This run uses the IHP SG13G2 PDK with a modified .lib file. The gates' delay, capacitance and power values were changed, so the results differ from those of the original IHP SG13G2. The other PDK files (.lef, .gds, wire RC) are unchanged.

===== config.mk =====
export PLATFORM = ihp-sg13g2
export DESIGN_NAME = ebus_master_ctrl
export DESIGN_NICKNAME = d
export VERILOG_FILES = /design/src/rtl/ebus_pkg.sv /design/src/rtl/ebus_sync2.sv /design/src/rtl/ebus_master_ctrl.sv
export SDC_FILE = /design/constraint.sdc
export NUM_CORES = 1
export LEC_CHECK = 0
export ABC_AREA = 1
export BUFFER_PORTS_ARGS = -buffer_cell sg13g2_buf_4
export CORE_MARGIN = 20
export CORE_UTILIZATION = 56
export DETAILED_ROUTE_END_ITERATION = 16
export GPL_ROUTABILITY_DRIVEN = 0
export HOLD_SLACK_MARGIN = 0.03
export LIB_FILES = /design/modified/sg13g2_stdcell_typ_1p20V_25C.lib
export PLACE_DENSITY_LB_ADDON = 0.1
export SLEW_MARGIN = 20
export SYNTH_ARGS = -nofsm -noshare
export SYNTH_HDL_FRONTEND = slang
export SYNTH_HIERARCHICAL = 1
export SYNTH_SLANG_ARGS = --single-unit

===== constraint.sdc =====
create_clock -name clk -period 3.5 [get_ports clk]
set_clock_uncertainty 0.1 [all_clocks]
set_input_delay 0.175 -clock clk [delete_from_list [all_inputs] [get_ports clk]]
set_output_delay 0.175 -clock clk [all_outputs]
set_load 0.02 [all_outputs]

===== src/rtl/ebus_pkg.sv =====
// Shared types for the Z80 expansion-bus master: command opcodes, FSM states
// and small opcode decode helpers.
package ebus_pkg;

    typedef enum logic [2:0] {
        ACQUIRE = 3'd0,
        RELEASE = 3'd1,
        MEMRD   = 3'd2,
        MEMWR   = 3'd3,
        IORD    = 3'd4,
        IOWR    = 3'd5
    } op_t;

    typedef enum logic [2:0] {
        IDLE   = 3'd0,
        REQ    = 3'd1,
        OWNED  = 3'd2,
        SETUP  = 3'd3,
        STROBE = 3'd4,
        HOLD   = 3'd5,
        REL    = 3'd6
    } state_t;

    localparam int CNT_W = 4;

    function automatic logic op_is_read(input op_t op);
        return (op == MEMRD) || (op == IORD);
    endfunction

    function automatic logic op_is_io(input op_t op);
        return (op == IORD) || (op == IOWR);
    endfunction

endpackage


===== src/rtl/ebus_sync2.sv =====
// Two-flop synchronizer for a single asynchronous level; both flops reset to
// RST_VAL so an idle-high input reads as idle straight out of reset.
module ebus_sync2 #(
    parameter logic RST_VAL = 1'b1
) (
    input  logic clk_i,
    input  logic rst_n_i,
    input  logic d_i,
    output logic q_o
);

    logic meta_q;
    logic sync_q;

    // Synchronizer flop chain
    always_ff @(posedge clk_i or negedge rst_n_i) begin
        if (!rst_n_i) begin
            meta_q <= RST_VAL;
            sync_q <= RST_VAL;
        end else begin
            meta_q <= d_i;
            sync_q <= meta_q;
        end
    end

    assign q_o = sync_q;

endmodule


===== src/rtl/ebus_master_ctrl.sv =====
// ESP32-side master for the Z80 expansion bus: busreq/busack arbitration and
// fixed-timing memory/IO cycles. Optional REQ/REL timeout: EBUS_MASTER_TIMEOUT_EN.
module ebus_master_ctrl
    import ebus_pkg::*;
#(
    parameter int T_SETUP  = 2,
    parameter int T_STROBE = 4,
    parameter int T_HOLD   = 2
`ifdef EBUS_MASTER_TIMEOUT_EN
    , parameter int ACK_TIMEOUT = 1023
`endif
) (
    input  logic        clk,
    input  logic        reset_n,
    input  logic        cmd_valid,
    output logic        cmd_ready,
    input  logic [2:0]  cmd_op,
    input  logic [15:0] cmd_addr,
    input  logic [7:0]  cmd_wrdata,
    output logic        rsp_valid,
    output logic [7:0]  rsp_rddata,
    output logic        rsp_err,
    output logic        bus_owned,
    output logic        ebus_busreq_n,
    input  logic        ebus_busack_n,
    output logic [15:0] ebus_a,
    input  logic [7:0]  ebus_d_in,
    output logic [7:0]  ebus_d_out,
    output logic        ebus_d_oe,
    output logic        ebus_a_oe,
    output logic        ebus_rd_n,
    output logic        ebus_wr_n,
    output logic        ebus_mreq_n,
    output logic        ebus_iorq_n
);

    localparam logic [CNT_W-1:0] SETUP_LD  = CNT_W'(T_SETUP - 1);
    localparam logic [CNT_W-1:0] STROBE_LD = CNT_W'(T_STROBE - 1);
    localparam logic [CNT_W-1:0] HOLD_LD   = CNT_W'(T_HOLD - 1);

    state_t           state_q, state_d;
    logic [CNT_W-1:0] cnt_q, cnt_d;
    op_t              op_q, op_d;
    logic [15:0]      a_q, a_d;
    logic [7:0]       d_out_q, d_out_d;
    logic [7:0]       rd_cap_q, rd_cap_d;
    logic [7:0]       rsp_rddata_q, rsp_rddata_d;
    logic             d_oe_q, d_oe_d;
    logic             owned_q, owned_d;
    logic             busreq_n_q, busreq_n_d;
    logic             cmd_ready_q, cmd_ready_d;
    logic             rsp_valid_q, rsp_valid_d;
    logic             rsp_err_q, rsp_err_d;
    logic             rd_n_q, rd_n_d;
    logic             wr_n_q, wr_n_d;
    logic             mreq_n_q, mreq_n_d;
    logic             iorq_n_q, iorq_n_d;

    logic             ack_sync_s;
    logic             ack_s;
    logic             accept_s;
    logic             to_expired_s;
    op_t              cmd_op_s;

    ebus_sync2 #(.RST_VAL(1'b1)) u_ack_sync (
        .clk_i   (clk),
        .rst_n_i (reset_n),
        .d_i     (ebus_busack_n),
        .q_o     (ack_sync_s)
    );

    assign ack_s    = ~ack_sync_s;
    assign accept_s = cmd_valid & cmd_ready_q;
    assign cmd_op_s = op_t'(cmd_op);

`ifdef EBUS_MASTER_TIMEOUT_EN
    localparam int TO_W = $clog2(ACK_TIMEOUT + 1);
    logic [TO_W-1:0] to_q, to_d;

    assign to_expired_s = (to_q == TO_W'(ACK_TIMEOUT - 1));

    // Wait counter: runs only while parked in REQ or REL, cleared on any move
    always_comb begin
        to_d = '0;
        if (((state_q == REQ) || (state_q == REL)) && (state_d == state_q)) begin
            to_d = to_q + TO_W'(1);
        end else begin
            to_d = '0;
        end
    end

    // Wait counter register
    always_ff @(posedge clk or negedge reset_n) begin
        if (!reset_n) begin
            to_q <= '0;
        end else begin
            to_q <= to_d;
        end
    end
`else
    assign to_expired_s = 1'b0;
`endif

    // Next-state and next-output logic for the bus sequencer
    always_comb begin
        state_d      = state_q;
        cnt_d        = cnt_q;
        op_d         = op_q;
        a_d          = a_q;
        d_out_d      = d_out_q;
        rd_cap_d     = rd_cap_q;
        d_oe_d       = d_oe_q;
        owned_d      = owned_q;
        busreq_n_d   = busreq_n_q;
        rd_n_d       = rd_n_q;
        wr_n_d       = wr_n_q;
        mreq_n_d     = mreq_n_q;
        iorq_n_d     = iorq_n_q;
        rsp_valid_d  = 1'b0;
        rsp_err_d    = 1'b0;
        rsp_rddata_d = 8'h00;

        case (state_q)
            IDLE: begin
                if (accept_s) begin
                    case (cmd_op_s)
                        ACQUIRE: begin
                            busreq_n_d = 1'b0;
                            state_d    = REQ;
                        end
                        RELEASE: begin
                            rsp_valid_d = 1'b1;
                        end
                        default: begin
                            rsp_valid_d = 1'b1;
                            rsp_err_d   = 1'b1;
                        end
                    endcase
                end else begin
                    state_d = IDLE;
                end
            end
            REQ: begin
                if (ack_s) begin
                    owned_d     = 1'b1;
                    rsp_valid_d = 1'b1;
                    state_d     = OWNED;
                end else if (to_expired_s) begin
                    busreq_n_d  = 1'b1;
                    rsp_valid_d = 1'b1;
                    rsp_err_d   = 1'b1;
                    state_d     = IDLE;
                end else begin
                    state_d = REQ;
                end
            end
            OWNED: begin
                if (accept_s) begin
                    case (cmd_op_s)
                        ACQUIRE: begin
                            rsp_valid_d = 1'b1;
                        end
                        RELEASE: begin
                            busreq_n_d = 1'b1;
                            owned_d    = 1'b0;
                            state_d    = REL;
                        end
                        MEMRD, MEMWR, IORD, IOWR: begin
                            op_d = cmd_op_s;
                            a_d  = cmd_addr;
                            if (op_is_read(cmd_op_s)) begin
                                d_oe_d = 1'b0;
                            end else begin
                                d_out_d = cmd_wrdata;
                                d_oe_d  = 1'b1;
                            end
                            cnt_d   = SETUP_LD;
                            state_d = SETUP;
                        end
                        default: begin
                            rsp_valid_d = 1'b1;
                            rsp_err_d   = 1'b1;
                        end
                    endcase
                end else begin
                    state_d = OWNED;
                end
            end
            SETUP: begin
                if (cnt_q == '0) begin
                    // Exactly one of rd/wr and one of mreq/iorq go low together
                    rd_n_d   = ~op_is_read(op_q);
                    wr_n_d   = op_is_read(op_q);
                    mreq_n_d = op_is_io(op_q);
                    iorq_n_d = ~op_is_io(op_q);
                    cnt_d    = STROBE_LD;
                    state_d  = STROBE;
                end else begin
                    cnt_d = cnt_q - CNT_W'(1);
                end
            end
            STROBE: begin
                if (cnt_q == '0) begin
                    if (op_is_read(op_q)) begin
                        rd_cap_d = ebus_d_in;
                    end else begin
                        rd_cap_d = rd_cap_q;
                    end
                    rd_n_d   = 1'b1;
                    wr_n_d   = 1'b1;
                    mreq_n_d = 1'b1;
                    iorq_n_d = 1'b1;
                    cnt_d    = HOLD_LD;
                    state_d  = HOLD;
                end else begin
                    cnt_d = cnt_q - CNT_W'(1);
                end
            end
            HOLD: begin
                if (cnt_q == '0) begin
                    d_oe_d       = 1'b0;
                    rsp_valid_d  = 1'b1;
                    rsp_rddata_d = op_is_read(op_q) ? rd_cap_q : 8'h00;
                    state_d      = OWNED;
                end else begin
                    cnt_d = cnt_q - CNT_W'(1);
                end
            end
            REL: begin
                if (!ack_s) begin
                    rsp_valid_d = 1'b1;
                    state_d     = IDLE;
                end else if (to_expired_s) begin
                    rsp_valid_d = 1'b1;
                    rsp_err_d   = 1'b1;
                    state_d     = IDLE;
                end else begin
                    state_d = REL;
                end
            end
            default: begin
                state_d = IDLE;
            end
        endcase

        cmd_ready_d = (state_d == IDLE) || (state_d == OWNED);
    end

    // State and output registers; reset drops every strobe and request at once
    always_ff @(posedge clk or negedge reset_n) begin
        if (!reset_n) begin
            state_q      <= IDLE;
            cnt_q        <= '0;
            op_q         <= ACQUIRE;
            a_q          <= 16'h0000;
            d_out_q      <= 8'h00;
            rd_cap_q     <= 8'h00;
            rsp_rddata_q <= 8'h00;
            d_oe_q       <= 1'b0;
            owned_q      <= 1'b0;
            busreq_n_q   <= 1'b1;
            cmd_ready_q  <= 1'b0;
            rsp_valid_q  <= 1'b0;
            rsp_err_q    <= 1'b0;
            rd_n_q       <= 1'b1;
            wr_n_q       <= 1'b1;
            mreq_n_q     <= 1'b1;
            iorq_n_q     <= 1'b1;
        end else begin
            state_q      <= state_d;
            cnt_q        <= cnt_d;
            op_q         <= op_d;
            a_q          <= a_d;
            d_out_q      <= d_out_d;
            rd_cap_q     <= rd_cap_d;
            rsp_rddata_q <= rsp_rddata_d;
            d_oe_q       <= d_oe_d;
            owned_q      <= owned_d;
            busreq_n_q   <= busreq_n_d;
            cmd_ready_q  <= cmd_ready_d;
            rsp_valid_q  <= rsp_valid_d;
            rsp_err_q    <= rsp_err_d;
            rd_n_q       <= rd_n_d;
            wr_n_q       <= wr_n_d;
            mreq_n_q     <= mreq_n_d;
            iorq_n_q     <= iorq_n_d;
        end
    end

    assign cmd_ready     = cmd_ready_q;
    assign rsp_valid     = rsp_valid_q;
    assign rsp_rddata    = rsp_rddata_q;
    assign rsp_err       = rsp_err_q;
    assign bus_owned     = owned_q;
    assign ebus_a_oe     = owned_q;
    assign ebus_busreq_n = busreq_n_q;
    assign ebus_a        = a_q;
    assign ebus_d_out    = d_out_q;
    assign ebus_d_oe     = d_oe_q;
    assign ebus_rd_n     = rd_n_q;
    assign ebus_wr_n     = wr_n_q;
    assign ebus_mreq_n   = mreq_n_q;
    assign ebus_iorq_n   = iorq_n_q;

endmodule


===== ihp-sg13g2_excerpts/config.mk =====
# From ihp-sg13g2/config.mk (excerpt)
# A value set with ?= is a default, which the design's own settings replace.
export DONT_USE_CELLS += \
sg13g2_lgcp_1 \
sg13g2_sighold \
sg13g2_slgcp_1 \
sg13g2_dfrbp_2
export IO_PLACER_V ?= Metal2
export IO_PLACER_H ?= Metal3
export MIN_ROUTING_LAYER    ?= Metal2
export MAX_ROUTING_LAYER    ?= Metal5

===== ihp-sg13g2_excerpts/tech.lef =====
# From ihp-sg13g2/lef/sg13g2_tech.lef (excerpt)
LAYER Metal1
  TYPE ROUTING ;
  DIRECTION HORIZONTAL ;
  PITCH 0.42 ;
  WIDTH 0.16 ;
END Metal1
LAYER Metal2
  TYPE ROUTING ;
  DIRECTION VERTICAL ;
  PITCH 0.48 ;
  WIDTH 0.20 ;
END Metal2
LAYER Metal3
  TYPE ROUTING ;
  DIRECTION HORIZONTAL ;
  PITCH 0.42 ;
  WIDTH 0.20 ;
END Metal3
LAYER Metal4
  TYPE ROUTING ;
  DIRECTION VERTICAL ;
  PITCH 0.48 ;
  WIDTH 0.20 ;
END Metal4
LAYER Metal5
  TYPE ROUTING ;
  DIRECTION HORIZONTAL ;
  PITCH 0.42 ;
  WIDTH 0.20 ;
END Metal5
# From ihp-sg13g2/lef/sg13g2_stdcell.lef (excerpt)
SITE CoreSite
  CLASS CORE ;
  SIZE 0.48 BY 3.78 ;
END CoreSite

===== ihp-sg13g2_excerpts/setRC.tcl =====
# From ihp-sg13g2/setRC.tcl (excerpt)
# kohm/um and pF/um, for estimates until the routed wires are extracted.
set_layer_rc -layer Metal2 -resistance 2.53519E-03 -capacitance 1.69121E-04
set_layer_rc -layer Metal3 -resistance 1.54329E-03 -capacitance 1.82832E-04
set_layer_rc -layer Metal4 -resistance 6.31424E-04 -capacitance 1.66454E-04
set_layer_rc -layer Metal5 -resistance 6.84051E-04 -capacitance 8.57431E-05
set_wire_rc -signal -resistance 2.07259E-03 -capacitance 1.73072E-04
set_wire_rc -clock -resistance 2.48603E-03 -capacitance 1.44812E-04

===== ihp-sg13g2_excerpts/modified/cells.lib =====
/* Modified .lib (not the original IHP SG13G2 values) */
/* An excerpt, not the whole library; the values are the modified ones that the flow read. It holds,
   for a selection of cell families, the type with the most instances after synthesis of the first
   run. It also covers part of the worst setup path after synthesis of the first run. Some of that
   path's arcs have their delay table, with only the index points near the path's slews and loads.
   Of an arc's conditions, only those that set its delay on the path are kept. The other tables are
   samples, cut to their first index points. Other cells, attributes and tables are omitted. */
/* /design/modified/sg13g2_stdcell_typ_1p20V_25C.lib (modified) */
library (sg13g2_stdcell_typ_1p20V_25C) {
  delay_model : table_lookup;
  capacitive_load_unit (1,pf);
  leakage_power_unit : "1pW";
  time_unit : "1ns";
  voltage_unit : "1V";
  nom_voltage : 1.2;
  power_lut_template (POWER_7x7ds1) {
    variable_1 : input_transition_time;
    variable_2 : total_output_net_capacitance;
  }
  lu_table_template (TIMING_DELAY_7x7ds1) {
    variable_1 : input_net_transition;
    variable_2 : total_output_net_capacitance;
  }
  power_lut_template (passive_POWER_7x1ds1) {
    variable_1 : input_transition_time;
  }
  cell (sg13g2_a21oi_1) {
    area : 9.072;
    cell_leakage_power : 68.6862;
    pin (Y) {
      direction : "output";
      function : "!((A1*A2)+B1)";
      max_capacitance : 0.3;
      timing () {
        related_pin : "A1";
        timing_sense : negative_unate;
        timing_type : combinational;
        cell_rise (TIMING_DELAY_7x7ds1) {
          index_1 ("0.0186, 0.0966");
          index_2 ("0.001, 0.0234");
          values ( \
            "0.0694271, 0.26448", \
            "0.107519, 0.31252" \
          );
        }
      }
    }
    pin (A1) {
      direction : "input";
      capacitance : 0.00316462;
      rise_capacitance : 0.00313522;
      fall_capacitance : 0.00319402;
    }
    pin (A2) {
      direction : "input";
      capacitance : 0.00320196;
      rise_capacitance : 0.00325061;
      fall_capacitance : 0.00315332;
    }
    pin (B1) {
      direction : "input";
      capacitance : 0.0030222;
      rise_capacitance : 0.00309624;
      fall_capacitance : 0.00294818;
    }
  }
  cell (sg13g2_and3_1) {
    area : 12.7008;
    cell_leakage_power : 99.7302;
    pin (X) {
      direction : "output";
      function : "(A*B*C)";
      max_capacitance : 0.3;
      timing () {
        related_pin : "A";
        timing_sense : positive_unate;
        timing_type : combinational;
        cell_rise (TIMING_DELAY_7x7ds1) {
          index_1 ("0.0186, 0.0966, 0.174");
          index_2 ("0.001, 0.0234, 0.039");
          values ( \
            "0.119568, 0.220126, 0.278596", \
            "0.161861, 0.263098, 0.321952", \
            "0.192649, 0.295928, 0.354811" \
          );
        }
      }
    }
    pin (A) {
      direction : "input";
      capacitance : 0.00306822;
      rise_capacitance : 0.00305961;
      fall_capacitance : 0.00307682;
    }
    pin (B) {
      direction : "input";
      capacitance : 0.00304244;
      rise_capacitance : 0.0030934;
      fall_capacitance : 0.00299147;
    }
    pin (C) {
      direction : "input";
      capacitance : 0.0030522;
      rise_capacitance : 0.0031177;
      fall_capacitance : 0.0029867;
    }
  }
  cell (sg13g2_buf_2) {
    area : 9.072;
    cell_leakage_power : 125.266;
    pin (X) {
      direction : "output";
      function : "A";
      max_capacitance : 0.6;
      timing () {
        related_pin : "A";
        timing_sense : positive_unate;
        timing_type : combinational;
        cell_rise (TIMING_DELAY_7x7ds1) {
          index_1 ("0.0186, 0.0966");
          index_2 ("0.001, 0.0468, 0.078");
          values ( \
            "0.0633572, 0.142608, 0.192063", \
            "0.105664, 0.186137, 0.235537" \
          );
        }
      }
    }
    pin (A) {
      direction : "input";
      capacitance : 0.00369316;
      rise_capacitance : 0.00375483;
      fall_capacitance : 0.00363148;
    }
  }
  cell (sg13g2_dfrbpq_1) {
    area : 48.9888;
    cell_leakage_power : 546.252;
    pin (Q) {
      direction : "output";
      function : "IQ";
      max_capacitance : 0.3;
      timing () {
        related_pin : "CLK";
        timing_sense : non_unate;
        timing_type : rising_edge;
        cell_fall (TIMING_DELAY_7x7ds1) {
          index_1 ("0.0186, 0.0966, 0.174");
          index_2 ("0.001, 0.0234");
          values ( \
            "0.212913, 0.288583", \
            "0.264814, 0.340657", \
            "0.299704, 0.375508" \
          );
        }
      }
    }
    pin (CLK) {
      direction : "input";
      capacitance : 0.0034621;
      rise_capacitance : 0.00371169;
      fall_capacitance : 0.00317091;
      internal_power () {
        rise_power (passive_POWER_7x1ds1) {
          index_1 ("0.0186, 0.0966");
          values ( \
            "0.0115991, 0.0111935" \
          );
        }
      }
    }
    pin (D) {
      direction : "input";
      capacitance : 0.00177452;
      rise_capacitance : 0.00176191;
      fall_capacitance : 0.00178715;
    }
    pin (RESET_B) {
      direction : "input";
      capacitance : 0.00635832;
      rise_capacitance : 0.00637074;
      fall_capacitance : 0.00634798;
    }
    ff (IQ,IQN) {
      clear : "RESET_B'";
      clocked_on : "CLK";
      next_state : "D";
    }
  }
  cell (sg13g2_inv_1) {
    area : 5.4432;
    cell_leakage_power : 35.2818;
    pin (Y) {
      direction : "output";
      function : "!(A)";
      max_capacitance : 0.3;
      timing () {
        related_pin : "A";
        timing_sense : negative_unate;
        timing_type : combinational;
        cell_rise (TIMING_DELAY_7x7ds1) {
          index_1 ("0.0186, 0.0966, 0.174");
          index_2 ("0.001, 0.0234, 0.039");
          values ( \
            "0.0168631, 0.0696155, 0.105072", \
            "0.0326634, 0.104451, 0.14132", \
            "0.0405566, 0.132045, 0.173214" \
          );
        }
      }
    }
    pin (A) {
      direction : "input";
      capacitance : 0.00329757;
      rise_capacitance : 0.00335708;
      fall_capacitance : 0.00323807;
    }
  }
  cell (sg13g2_mux2_1) {
    area : 18.144;
    cell_leakage_power : 194.608;
    pin (X) {
      direction : "output";
      function : "(!S*A0)+(S*A1)";
      max_capacitance : 0.3;
      timing () {
        related_pin : "S";
        timing_sense : negative_unate;
        timing_type : combinational;
        when : "(A0 * !A1)";
        cell_rise (TIMING_DELAY_7x7ds1) {
          index_1 ("0.0966, 0.174, 0.3294");
          index_2 ("0.001, 0.0234");
          values ( \
            "0.133977, 0.196388", \
            "0.152616, 0.215004", \
            "0.179071, 0.241517" \
          );
        }
      }
      internal_power () {
        related_pin : "S";
        rise_power (POWER_7x7ds1) {
          index_1 ("0.0186, 0.0966");
          index_2 ("0.001, 0.0234");
          values ( \
            "0.0114367, 0.0119163", \
            "0.0113216, 0.0117769" \
          );
        }
      }
    }
    pin (A0) {
      direction : "input";
      capacitance : 0.00336447;
      rise_capacitance : 0.00341584;
      fall_capacitance : 0.00331308;
    }
    pin (A1) {
      direction : "input";
      capacitance : 0.00349038;
      rise_capacitance : 0.00354155;
      fall_capacitance : 0.00343921;
    }
    pin (S) {
      direction : "input";
      capacitance : 0.00611088;
      rise_capacitance : 0.00616687;
      fall_capacitance : 0.00605488;
    }
  }
  cell (sg13g2_nand2_1) {
    area : 7.2576;
    cell_leakage_power : 47.1224;
    pin (Y) {
      direction : "output";
      function : "!(A*B)";
      max_capacitance : 0.3;
    }
    pin (A) {
      direction : "input";
      capacitance : 0.00343426;
      rise_capacitance : 0.00348389;
      fall_capacitance : 0.00338462;
    }
    pin (B) {
      direction : "input";
      capacitance : 0.00354396;
      rise_capacitance : 0.00368428;
      fall_capacitance : 0.00340364;
    }
  }
  cell (sg13g2_nand2_2) {
    area : 10.8864;
    pin (Y) {
      direction : "output";
      function : "!(A*B)";
      max_capacitance : 0.6;
      timing () {
        related_pin : "A";
        timing_sense : negative_unate;
        timing_type : combinational;
        cell_fall (TIMING_DELAY_7x7ds1) {
          index_1 ("0.0186, 0.0966, 0.174, 0.3294");
          index_2 ("0.001, 0.0468, 0.078");
          values ( \
            "0.0335884, 0.155469, 0.235932", \
            "0.0588837, 0.205561, 0.287001", \
            "0.0731559, 0.24907, 0.335506", \
            "0.092366, 0.317525, 0.418569" \
          );
        }
      }
    }
    pin (A) {
      direction : "input";
      capacitance : 0.00665403;
      rise_capacitance : 0.00676422;
      fall_capacitance : 0.00654385;
    }
    pin (B) {
      direction : "input";
      capacitance : 0.00679862;
      rise_capacitance : 0.00708325;
      fall_capacitance : 0.006514;
    }
  }
  cell (sg13g2_nor2_1) {
    area : 7.2576;
    cell_leakage_power : 86.2404;
    pin (Y) {
      direction : "output";
      function : "!(A+B)";
      max_capacitance : 0.3;
      internal_power () {
        related_pin : "B";
        rise_power (POWER_7x7ds1) {
          index_1 ("0.0186, 0.0966");
          index_2 ("0.001, 0.0234");
          values ( \
            "0.00141704, 0.00168208", \
            "0.00136412, 0.0015214" \
          );
        }
      }
    }
    pin (A) {
      direction : "input";
      capacitance : 0.00291905;
      rise_capacitance : 0.00289169;
      fall_capacitance : 0.00294641;
    }
    pin (B) {
      direction : "input";
      capacitance : 0.0028023;
      rise_capacitance : 0.00287306;
      fall_capacitance : 0.00273153;
    }
  }
  cell (sg13g2_nor2b_2) {
    area : 12.7008;
    pin (Y) {
      direction : "output";
      function : "!(A+!B_N)";
      max_capacitance : 0.6;
      timing () {
        related_pin : "A";
        timing_sense : negative_unate;
        timing_type : combinational;
        cell_rise (TIMING_DELAY_7x7ds1) {
          index_1 ("0.0966, 0.174");
          index_2 ("0.001, 0.0468");
          values ( \
            "0.0595141, 0.234602", \
            "0.0715757, 0.273554" \
          );
        }
      }
    }
    pin (A) {
      direction : "input";
      capacitance : 0.00544478;
      rise_capacitance : 0.00559486;
      fall_capacitance : 0.00529472;
    }
    pin (B_N) {
      direction : "input";
      capacitance : 0.00257325;
      rise_capacitance : 0.00261602;
      fall_capacitance : 0.00253048;
    }
  }
  cell (sg13g2_nor3_2) {
    area : 16.3296;
    pin (Y) {
      direction : "output";
      function : "!(A+B+C)";
      max_capacitance : 0.6;
      timing () {
        related_pin : "B";
        timing_sense : negative_unate;
        timing_type : combinational;
        cell_rise (TIMING_DELAY_7x7ds1) {
          index_1 ("0.0966, 0.174, 0.3294");
          index_2 ("0.001, 0.0468");
          values ( \
            "0.103523, 0.346246", \
            "0.120414, 0.376623", \
            "0.141308, 0.434624" \
          );
        }
      }
    }
    pin (A) {
      direction : "input";
      capacitance : 0.0055293;
      rise_capacitance : 0.00546615;
      fall_capacitance : 0.00559245;
    }
    pin (B) {
      direction : "input";
      capacitance : 0.00552173;
      rise_capacitance : 0.00552014;
      fall_capacitance : 0.0055233;
    }
    pin (C) {
      direction : "input";
      capacitance : 0.00534898;
      rise_capacitance : 0.00551342;
      fall_capacitance : 0.00518452;
    }
  }
  cell (sg13g2_o21ai_1) {
    area : 9.072;
    cell_leakage_power : 88.648;
    pin (Y) {
      direction : "output";
      function : "!((A1+A2)*B1)";
      max_capacitance : 0.3;
      timing () {
        related_pin : "A1";
        timing_sense : negative_unate;
        timing_type : combinational;
        cell_rise (TIMING_DELAY_7x7ds1) {
          index_1 ("0.0186, 0.0966, 0.174");
          index_2 ("0.001, 0.0234, 0.039");
          values ( \
            "0.0594889, 0.199028, 0.294576", \
            "0.08486, 0.227868, 0.323668", \
            "0.101357, 0.252551, 0.348701" \
          );
        }
      }
    }
    pin (A1) {
      direction : "input";
      capacitance : 0.00458531;
      rise_capacitance : 0.00471128;
      fall_capacitance : 0.00445933;
    }
    pin (A2) {
      direction : "input";
      capacitance : 0.00454322;
      rise_capacitance : 0.00479745;
      fall_capacitance : 0.00428898;
    }
    pin (B1) {
      direction : "input";
      capacitance : 0.0043651;
      rise_capacitance : 0.00448748;
      fall_capacitance : 0.00424271;
    }
  }
  cell (sg13g2_xnor2_1) {
    area : 14.5152;
    cell_leakage_power : 198.662;
    pin (Y) {
      direction : "output";
      function : "!(A^B)";
      max_capacitance : 0.3;
      timing () {
        related_pin : "A";
        timing_sense : non_unate;
        timing_type : combinational;
        cell_rise (TIMING_DELAY_7x7ds1) {
          index_1 ("0.0186, 0.0966");
          index_2 ("0.001, 0.0234, 0.039");
          values ( \
            "0.0505884, 0.173366, 0.257003", \
            "0.0762022, 0.203282, 0.287257" \
          );
        }
      }
    }
    pin (A) {
      direction : "input";
      capacitance : 0.00781429;
      rise_capacitance : 0.00786042;
      fall_capacitance : 0.00776815;
    }
    pin (B) {
      direction : "input";
      capacitance : 0.00707275;
      rise_capacitance : 0.00710236;
      fall_capacitance : 0.00704314;
    }
  }
}

(results with the modified .lib)
Use of the excerpt's cells after synthesis of the first run.
Instances and area: dfrbpq_1 (count 62, area of all instances 3037.3 µm²); mux2_1 (count 33, area of all instances 598.8 µm²); nor2_1 (count 29, area of all instances 210.5 µm²); inv_1 (count 29, area of all instances 157.9 µm²); nand2_1 (count 18, area of all instances 130.6 µm²); o21ai_1 (count 16, area of all instances 145.2 µm²); and3_1 (count 8, area of all instances 101.6 µm²); a21oi_1 (count 5, area of all instances 45.4 µm²); nand2_2 (count 3, area of all instances 32.7 µm²); buf_2 (count 3, area of all instances 27.2 µm²); nor3_2 (count 2, area of all instances 32.7 µm²); xnor2_1 (count 1, area of all instances 14.5 µm²); nor2b_2 (count 1, area of all instances 12.7 µm²); types not in the excerpt (9) (count 24, area of all instances 223.2 µm²); all cells (count 234, area of all instances 4770.1 µm²).

Worst setup path after synthesis of the first run, arc by arc. No wires, ideal clock.

Path type: flip-flop to flip-flop. Launch clock arrival: 0.0000 ns.

Arcs: dfrbpq_1 (pins CLK->Q, edge in and out rise->fall, slew at the input 0.0000 ns, fanout 4, output load 0.0213 pF, cell delay 0.2692 ns, output arrival 0.2692 ns); nor3_2 (pins B->Y, edge in and out fall->rise, slew at the input 0.1004 ns, fanout 3, output load 0.0144 pF, cell delay 0.1754 ns, output arrival 0.4446 ns); nand2_2 (pins A->Y, edge in and out rise->fall, slew at the input 0.1518 ns, fanout 6, output load 0.0230 pF, cell delay 0.1496 ns, output arrival 0.5942 ns); nor2b_2 (pins A->Y, edge in and out fall->rise, slew at the input 0.1197 ns, fanout 5, output load 0.0190 pF, cell delay 0.1350 ns, output arrival 0.7292 ns); nand2_2 (pins A->Y, edge in and out rise->fall, slew at the input 0.1262 ns, fanout 8, output load 0.0484 pF, cell delay 0.2266 ns, output arrival 0.9558 ns); mux2_1 (pins S->X, edge in and out fall->rise, slew at the input 0.1964 ns, fanout 1, output load 0.0018 pF, cell delay 0.1586 ns, output arrival 1.1143 ns).

Data arrival time: 1.1143 ns. Required time: 3.2378 ns. Path slack: 2.1235 ns.

(results with the modified .lib)
==> flow_summary_export.csv, run 1 <==
group,metric,value,unit
global_routing,grt-ovfl-total,0,
clock_tree,cts_resized,0,
routing,avgRoutedWirePerCell,28.4,µm
status,status,"finished with violations",
critical_path,critical_path.startpoint_type,"register",
synth,mappedNetlistNets,273,
die,design.portCount,82,
final_layout,n_fill_cell,214,
critical_path,cp_common_cell,"sg13g2_buf_1",
synth,yosys.area.top_type_share,0.637,
global_routing,grt_pass1_wl,16400,µm
final_layout,ff_latch_area,3040,µm²
global_routing,antenna_violations_before_repair,0,
clock_tree,clock_slew_at_reported_path_ffs,0.04,ns
routing,drt.antenna.violating_nets,0,
final_layout,post_route_cells_drive_above_1_share,0.293,
final_layout,antennaDiodeCount,0,
global_routing,track_usage,0.0870,
critical_path,path_class,"reg2reg",
die,die_width,132,µm
final_layout,final_net_count,421,
critical_path,rr_endpoint,"ebus_a[2]",
clock_tree,total_cts_buffers,17,
routing,wirelength_metal2,6350,µm
clock_tree,clk_root_buffer_cell,"sg13g2_buf_4",
power,report.power.total,2.84,mW
synth,syn_area_per_cell,20.4,µm²
synth,synth.cells.most_frequent,"sg13g2_dfrbpq_1 (62), sg13g2_mux2_1 (33), sg13g2_inv_1 (29), sg13g2_nor2_1 (29), sg13g2_nand2_1 (18)",
sta,tns,0,ns
die,die_h,132,µm
critical_path,cp_slowest_stage_delay,0.34,ns
place,dp_hpwl,7030,µm
die,placement_rows,23,
clock_tree,cts_hold_buf,37,
routing,avgViaCountPerCell,5.74,
routing,route.vias.total,2192,
synth,synth.top_cells.by_area,"sg13g2_dfrbpq_1 (64%), sg13g2_mux2_1 (13%), sg13g2_nor2_1 (4.4%), sg13g2_inv_1 (3.3%), sg13g2_o21ai_1 (3.0%)",
die,well_tap_count,0,
clock_tree,htreeDepth,4,
worst_hold_path,hold-path-cell-count,5,
critical_path,r2r_cells,7,
synth,synth_most_common_cell,"sg13g2_dfrbpq_1",
status,failed_checks,"max-fanout violations",
critical_path,reg2reg_setup_slack,1.55,ns
sta,worst_pin_slew,0.322,ns
critical_path,critical_path_arrival,2.13,ns
critical_path,crit_slowest_cell,"sg13g2_buf_1",
routing,detail_route.drc_violations,0,
power,vdd_ir_drop_max,2630,µV
die,starting_density_of_the_core,0.598,
worst_hold_path,hp-start,"cmd_valid",
synth,synth.cell_area,4770,µm²
sta,achievable-frequency,0.512,GHz
routing,wl,10800,µm
synth,postSynthCellCount,234,
global_routing,grt_pass1_vias,2273,
routing,route.metal3.wl,4190,µm
synth,ys.warnings.count,4,
clock_tree,cts_buffer_depth,2,
clock_tree,cts_tree,"done",
place,port_buffers,81,
critical_path,cp-end-kind,"register",
synth,dominantRegCellSynth,"sg13g2_dfrbpq_1",
sta,drv_fanout,1,
worst_hold_path,endpoint_of_the_worst_hold_timing_path,"rsp_err",
critical_path,worstPathMaxFanout,8,
worst_hold_path,hold_path_class,"in2reg",
critical_path,critical_path.n_buffers_inverters,3,
power,power_density,404,nW/µm²
die,floorplan.die_area,17500,µm²
critical_path,critical-path-top-delay-family,"buffers and inverters",
sta,finalCriticalPeriod,1.95,ns
clock_tree,cts_setup_buffers,0,
power,power.static_leakage,120,nW
synth,ys_ff_latch,62,
clock_tree,clk-insertion-delay-late,0.44,ns
run,number_of_max_cap_violations,0,
sta,final_max_slew_viol_count,0,
clock_tree,cts_num_sinks,62,
routing,drt_first_iter_violations,131,
final_layout,synthToLayoutAreaGrowth,47.5,%
critical_path,worstPathCellList,"inv_2 > nor2_2 > nand2_2 > nor3_2 > buf_1 > buf_1 > mux2_1",
routing,routed-wl-metal4,307,µm
critical_path,start_of_the_worst_register_to_register_path,"state_q[1]",
critical_path,worst-endpoint-required,3.67,ns
die,core-area,7970,µm²
sta,setup_violations,0,
sta,rsz0062_at_grt,"no",
sta,period_share,0.558,
routing,first_pass_iters,4,
global_routing,pin_count_of_the_biggest_net_entering_global_routing,17,
final_layout,multi_input_comb_area,1520,µm²
sta,hold_violations,0,
synth,synth_sequential_area_ratio,0.637,
sta,slew_limit_headroom,0.872,
synth,synth_largest_area_cell,"sg13g2_dfrbpq_1",
synth,synth_cell_type_count,22,
-- cells in the final DEF (no fill, tap or decap), drive strengths merged, types with 4 or more instances in the layout --
| master | count |
|---|---|
| and3 | 8 |
| dlygate4sd3 | 37 |
| a21oi | 5 |
| nand3 | 6 |
| o21ai | 16 |
| mux2 | 33 |
| dfrbpq | 62 |
| nand2 | 21 |
| nand2b | 4 |
| nor2 | 32 |
| nor2b | 4 |
| buf | 115 |
| nor3 | 4 |
| inv | 32 |
-- worst register-to-register path, stage by stage (launching register included) --
cell             delay (ns)
sg13g2_dfrbpq_1        0.31
sg13g2_inv_2           0.06
sg13g2_nor2_2          0.10
sg13g2_nand2_2         0.12
sg13g2_nor3_2          0.24
sg13g2_buf_1           0.31
sg13g2_buf_1           0.34
sg13g2_mux2_1          0.22
-- where the power goes --
part | switching [mW] | total, mW | internal (mW)
Sequential | 0.122 | 1.50 | 1.38
Combinational | 0.394 | 0.773 | 0.379
Clock | 0.237 | 0.566 | 0.329
Total | 0.753 | 2.84 | 2.09
-- area by class of cell --
| type | count | share of cell area |
|---|---|---|
| Multi-Input combinational cell | 136 | 0.216 |
| Inverter | 32 | 0.0255 |
| Sequential cell | 62 | 0.432 |
| Clock buffer | 19 | 0.0583 |
| Timing Repair Buffer | 133 | 0.269 |
-- sequential cells by signal, indices dropped and copies added (netlist names), 3 cells and up --
| signal | flops |
|---|---|
| cnt_q | 4 |
| rd_cap_q | 8 |
| ebus_a | 16 |
| op_q | 3 |
| rsp_rddata | 8 |
| state_q | 3 |
| ebus_d_out | 8 |
-- routing by layer --
metal | vias to the layer above | global-route usage | share of wire
Metal1 | 1103 | - | -
Metal3 | 61 | 0.120 | 0.39
Metal2 | 1028 | 0.243 | 0.59
Metal5 | - | 0 | 0
Metal4 | 0 | 0.00135 | 0.028
-- per-stage QoR --
stage           util  hold WS (ns)  std cells  setup WS (ns)  cell area (µm²)
6_report       0.883        0.0914        382           1.55             7030
5_1_grt        0.883         0.115        382           1.41             7030
2_1_floorplan      -         0.133        234           2.12             4770
4_1_cts        0.883        0.0790        382           1.68             7030
3_5_place_dp   0.755         0.159        326           1.70             6020
3_3_place_gp   0.755         0.160        326           1.74             6020
-- how the worst max path moves through the flow --
stage	start	endpoint	slack, ns	depth (start not counted)
3_5_place_dp	state_q[1]	ebus_a[3]	1.70	7
6_report	state_q[1]	ebus_a[2]	1.55	7
3_3_place_gp	state_q[1]	ebus_a[7]	1.74	7
2_1_floorplan	cnt_q[0]	rd_cap_q[0]	2.12	5
4_1_cts	state_q[1]	ebus_a[15]	1.68	7
5_1_grt	state_q[1]	ebus_a[2]	1.41	7
-- kinds of logic after synthesis --
family	after synthesis	share of synthesized area
mux	33	0.126
xor+xnor	2	0.00609
flops	62	0.637
simple gates	80	0.147
compound gates	21	0.0399
buf+inv	36	0.0449
Power figures use the tool's default switching activity.
==> run 2: changes to the inputs <==
--- a/config.mk
+++ b/config.mk
@@ -8,7 +8,7 @@
 export ABC_AREA = 1
 export BUFFER_PORTS_ARGS = -buffer_cell sg13g2_buf_4
 export CORE_MARGIN = 20
-export CORE_UTILIZATION = 56
+export CORE_UTILIZATION = 52
 export DETAILED_ROUTE_END_ITERATION = 16
 export GPL_ROUTABILITY_DRIVEN = 0
 export HOLD_SLACK_MARGIN = 0.03
==> constraint.sdc (replaced) <==
create_clock -name clk -period 1.8 [get_ports clk]
set_clock_uncertainty 0.1 [all_clocks]
set_input_delay 0.09 -clock clk [delete_from_list [all_inputs] [get_ports clk]]
set_output_delay 0.09 -clock clk [all_outputs]
set_load 0.02 [all_outputs]
(results with the modified .lib)
==> run 2 against run 1 <==
Effect of this change: global-route usage shrank 1.2 points; critical path type unchanged; sequential share of layout area decreased by 0.34 points; routed wire length down 14%; clock power increased by 94%; combinational power is 89% higher; critical endpoint is now op_q[0]; flip-flop and latch count unchanged; cell area is 0.80% higher; the run still ends with max-fanout violations unresolved.
==> flow_summary_export.csv, run 2 (synthesis results as in run 1) <==
group,metric,value,unit
final_layout,synthToLayoutAreaGrowth,48.6,%
critical_path,cp-end-kind,"register",
run,number_of_max_cap_violations,0,
final_layout,ff_latch_area,3040,µm²
power,power_density,769,nW/µm²
sta,worst_pin_slew,0.290,ns
power,swShare,0.255,
sta,tns,0,ns
clock_tree,cts_resized,0,
final_layout,mostFrequentLayoutCells,"sg13g2_buf_4 (82), sg13g2_dfrbpq_1 (62), sg13g2_dlygate4sd3_1 (39)",
power,report.power.total,5.45,mW
sta,rsz0062_at_grt,"no",
critical_path,critical_path.startpoint_type,"register",
status,status,"finished with violations",
power,vdd_ir_drop_max,6010,µV
sta,setup_violations,0,
clock_tree,cts_buffer_depth,2,
critical_path,path_class,"reg2reg",
final_layout,post_route_cells_drive_above_1_share,0.303,
die,starting_density_of_the_core,0.550,
critical_path,critical_path_arrival,1.85,ns
die,placement_rows,24,
place,dpl_worst_slack,0.197,ns
clock_tree,htreeDepth,4,
power,power.static_leakage,149,nW
clock_tree,clock_slew_at_reported_path_ffs,0.04,ns
routing,avgViaCountPerCell,5.17,
global_routing,antenna_violations_before_repair,0,
worst_hold_path,hold_path_class,"in2reg",
final_layout,n_fill_cell,319,
sta,period_share,0.932,
die,well_tap_count,0,
global_routing,pin_count_of_the_biggest_net_entering_global_routing,17,
routing,avgRoutedWirePerCell,24.2,µm
final_layout,largest_register_ffs,16,
power,seq_power_share,0.532,
global_routing,grt-ovfl-total,0,
critical_path,worst-endpoint-required,1.98,ns
clock_tree,clk-insertion-delay-late,0.45,ns
sta,slew_limit_headroom,0.885,
global_routing,grt_pass1_vias,2188,
routing,detail_route.drc_violations,0,
power,internal_power,4.06,mW
die,design.portCount,82,
sta,holdWs,0.107,ns
clock_tree,cts_num_sinks,62,
die,core-area,8670,µm²
die,die_h,136,µm
sta,hold_violations,0,
sta,achievable-frequency,0.596,GHz
status,failed_checks,"max-fanout violations",
sta,drv_fanout,1,
die,die_width,136,µm
global_routing,grt_pass1_wl,14700,µm
routing,route.vias.total,1995,
sta,final_max_slew_viol_count,0,
sta,finalCriticalPeriod,1.68,ns
sta,setup_slack,0.122,ns
place,dp_hpwl,6820,µm
final_layout,final_net_count,425,
final_layout,multi_input_comb_area,1520,µm²
routing,first_pass_iters,4,
die,floorplan.die_area,18400,µm²
final_layout,layout.cells.most_common,"sg13g2_buf_4",
routing,drt.antenna.violating_nets,0,
clock_tree,cts_tree,"done",
routing,wl,9340,µm
final_layout,antennaDiodeCount,0,
place,port_buffers,81,
critical_path,worstPathMaxFanout,4,
clock_tree,clk_root_buffer_cell,"sg13g2_buf_4",
power,pwr-share-clk,0.201,
power,combinationalPowerShare,0.267,
clock_tree,total_cts_buffers,17,
global_routing,track_usage,0.0753,
routing,drt_first_iter_violations,88,
power,power_switching,1.39,mW
run 2: cell types whose count changed in the layout (fill, tap and decap cells not counted), sizes merged:
| cell | change |
|---|---|
| dlygate4sd3 | +2 |
| buf | +2 |
run 2: power by group through the flow:
| stage | clock (mW) | combinational (mW) | sequential, mW |
|---|---|---|---|
| final | 1.10 | 1.46 | 2.90 |
| after global placement | 0 | 1.39 | 2.91 |
| after floorplan | 0 | 0.656 | 3.03 |
| after CTS | 1.11 | 1.47 | 2.90 |
| after detailed placement | 0 | 1.41 | 2.92 |
| after global routing | 1.17 | 1.58 | 2.94 |
run 2: path summary, 6_finish.rpt:
path                              startpoint                 to  slack (ns)  depth (start not counted)
max in group asynchronous            reset_n      ebus_d_out[7]        0.79                          4
setup / recovery                  state_q[1]            op_q[0]        0.12                          7
setup reg to reg                  state_q[1]            op_q[0]        0.12                          7
hold / removal                 ebus_busack_n  u_ack_sync/meta_q        0.11                          3
min in group asynchronous            reset_n         ebus_a[11]        0.23                          2
hold reg to reg            u_ack_sync/meta_q     u_ack_sync/q_o        0.18                          0
run 2: layer usage:
metal   up-vias  track usage  wire length [µm]
Metal1     1114            -                 -
Metal4        0            0                49
Metal3       15        0.103              3640
Metal2      866        0.212              5650
Metal5        -            0                 0
run 2: cell type report:
type | count | area share
clock buffer | 19 | 0.0578
inverter | 32 | 0.0253
multi-input combinational | 136 | 0.214
sequential | 62 | 0.428
timing repair buffer | 137 | 0.274
run 2: what timing repair did:
item / CTS / global route
setup buffers: 0 / 0
hold buffers: 39 / 0
hold endpoints to repair: 50 / 0
run 2: worst max-delay path: stages (launching register included):
cell,delay [ns]
sg13g2_dfrbpq_1,0.32
sg13g2_inv_2,0.06
sg13g2_nor2_2,0.10
sg13g2_nand2_2,0.12
sg13g2_nor3_2,0.12
sg13g2_nand2_1,0.15
sg13g2_dlygate4sd3_1,0.51
sg13g2_o21ai_1,0.04
run 2: per-stage QoR:
step / cells / area (µm²) / utilization
after floorplan: 234 / 4770 / -
after global placement: 328 / 6040 / 0.697
after detailed placement: 328 / 6040 / 0.697
after CTS: 386 / 7090 / 0.818
after global routing: 386 / 7090 / 0.818
final: 386 / 7090 / 0.818
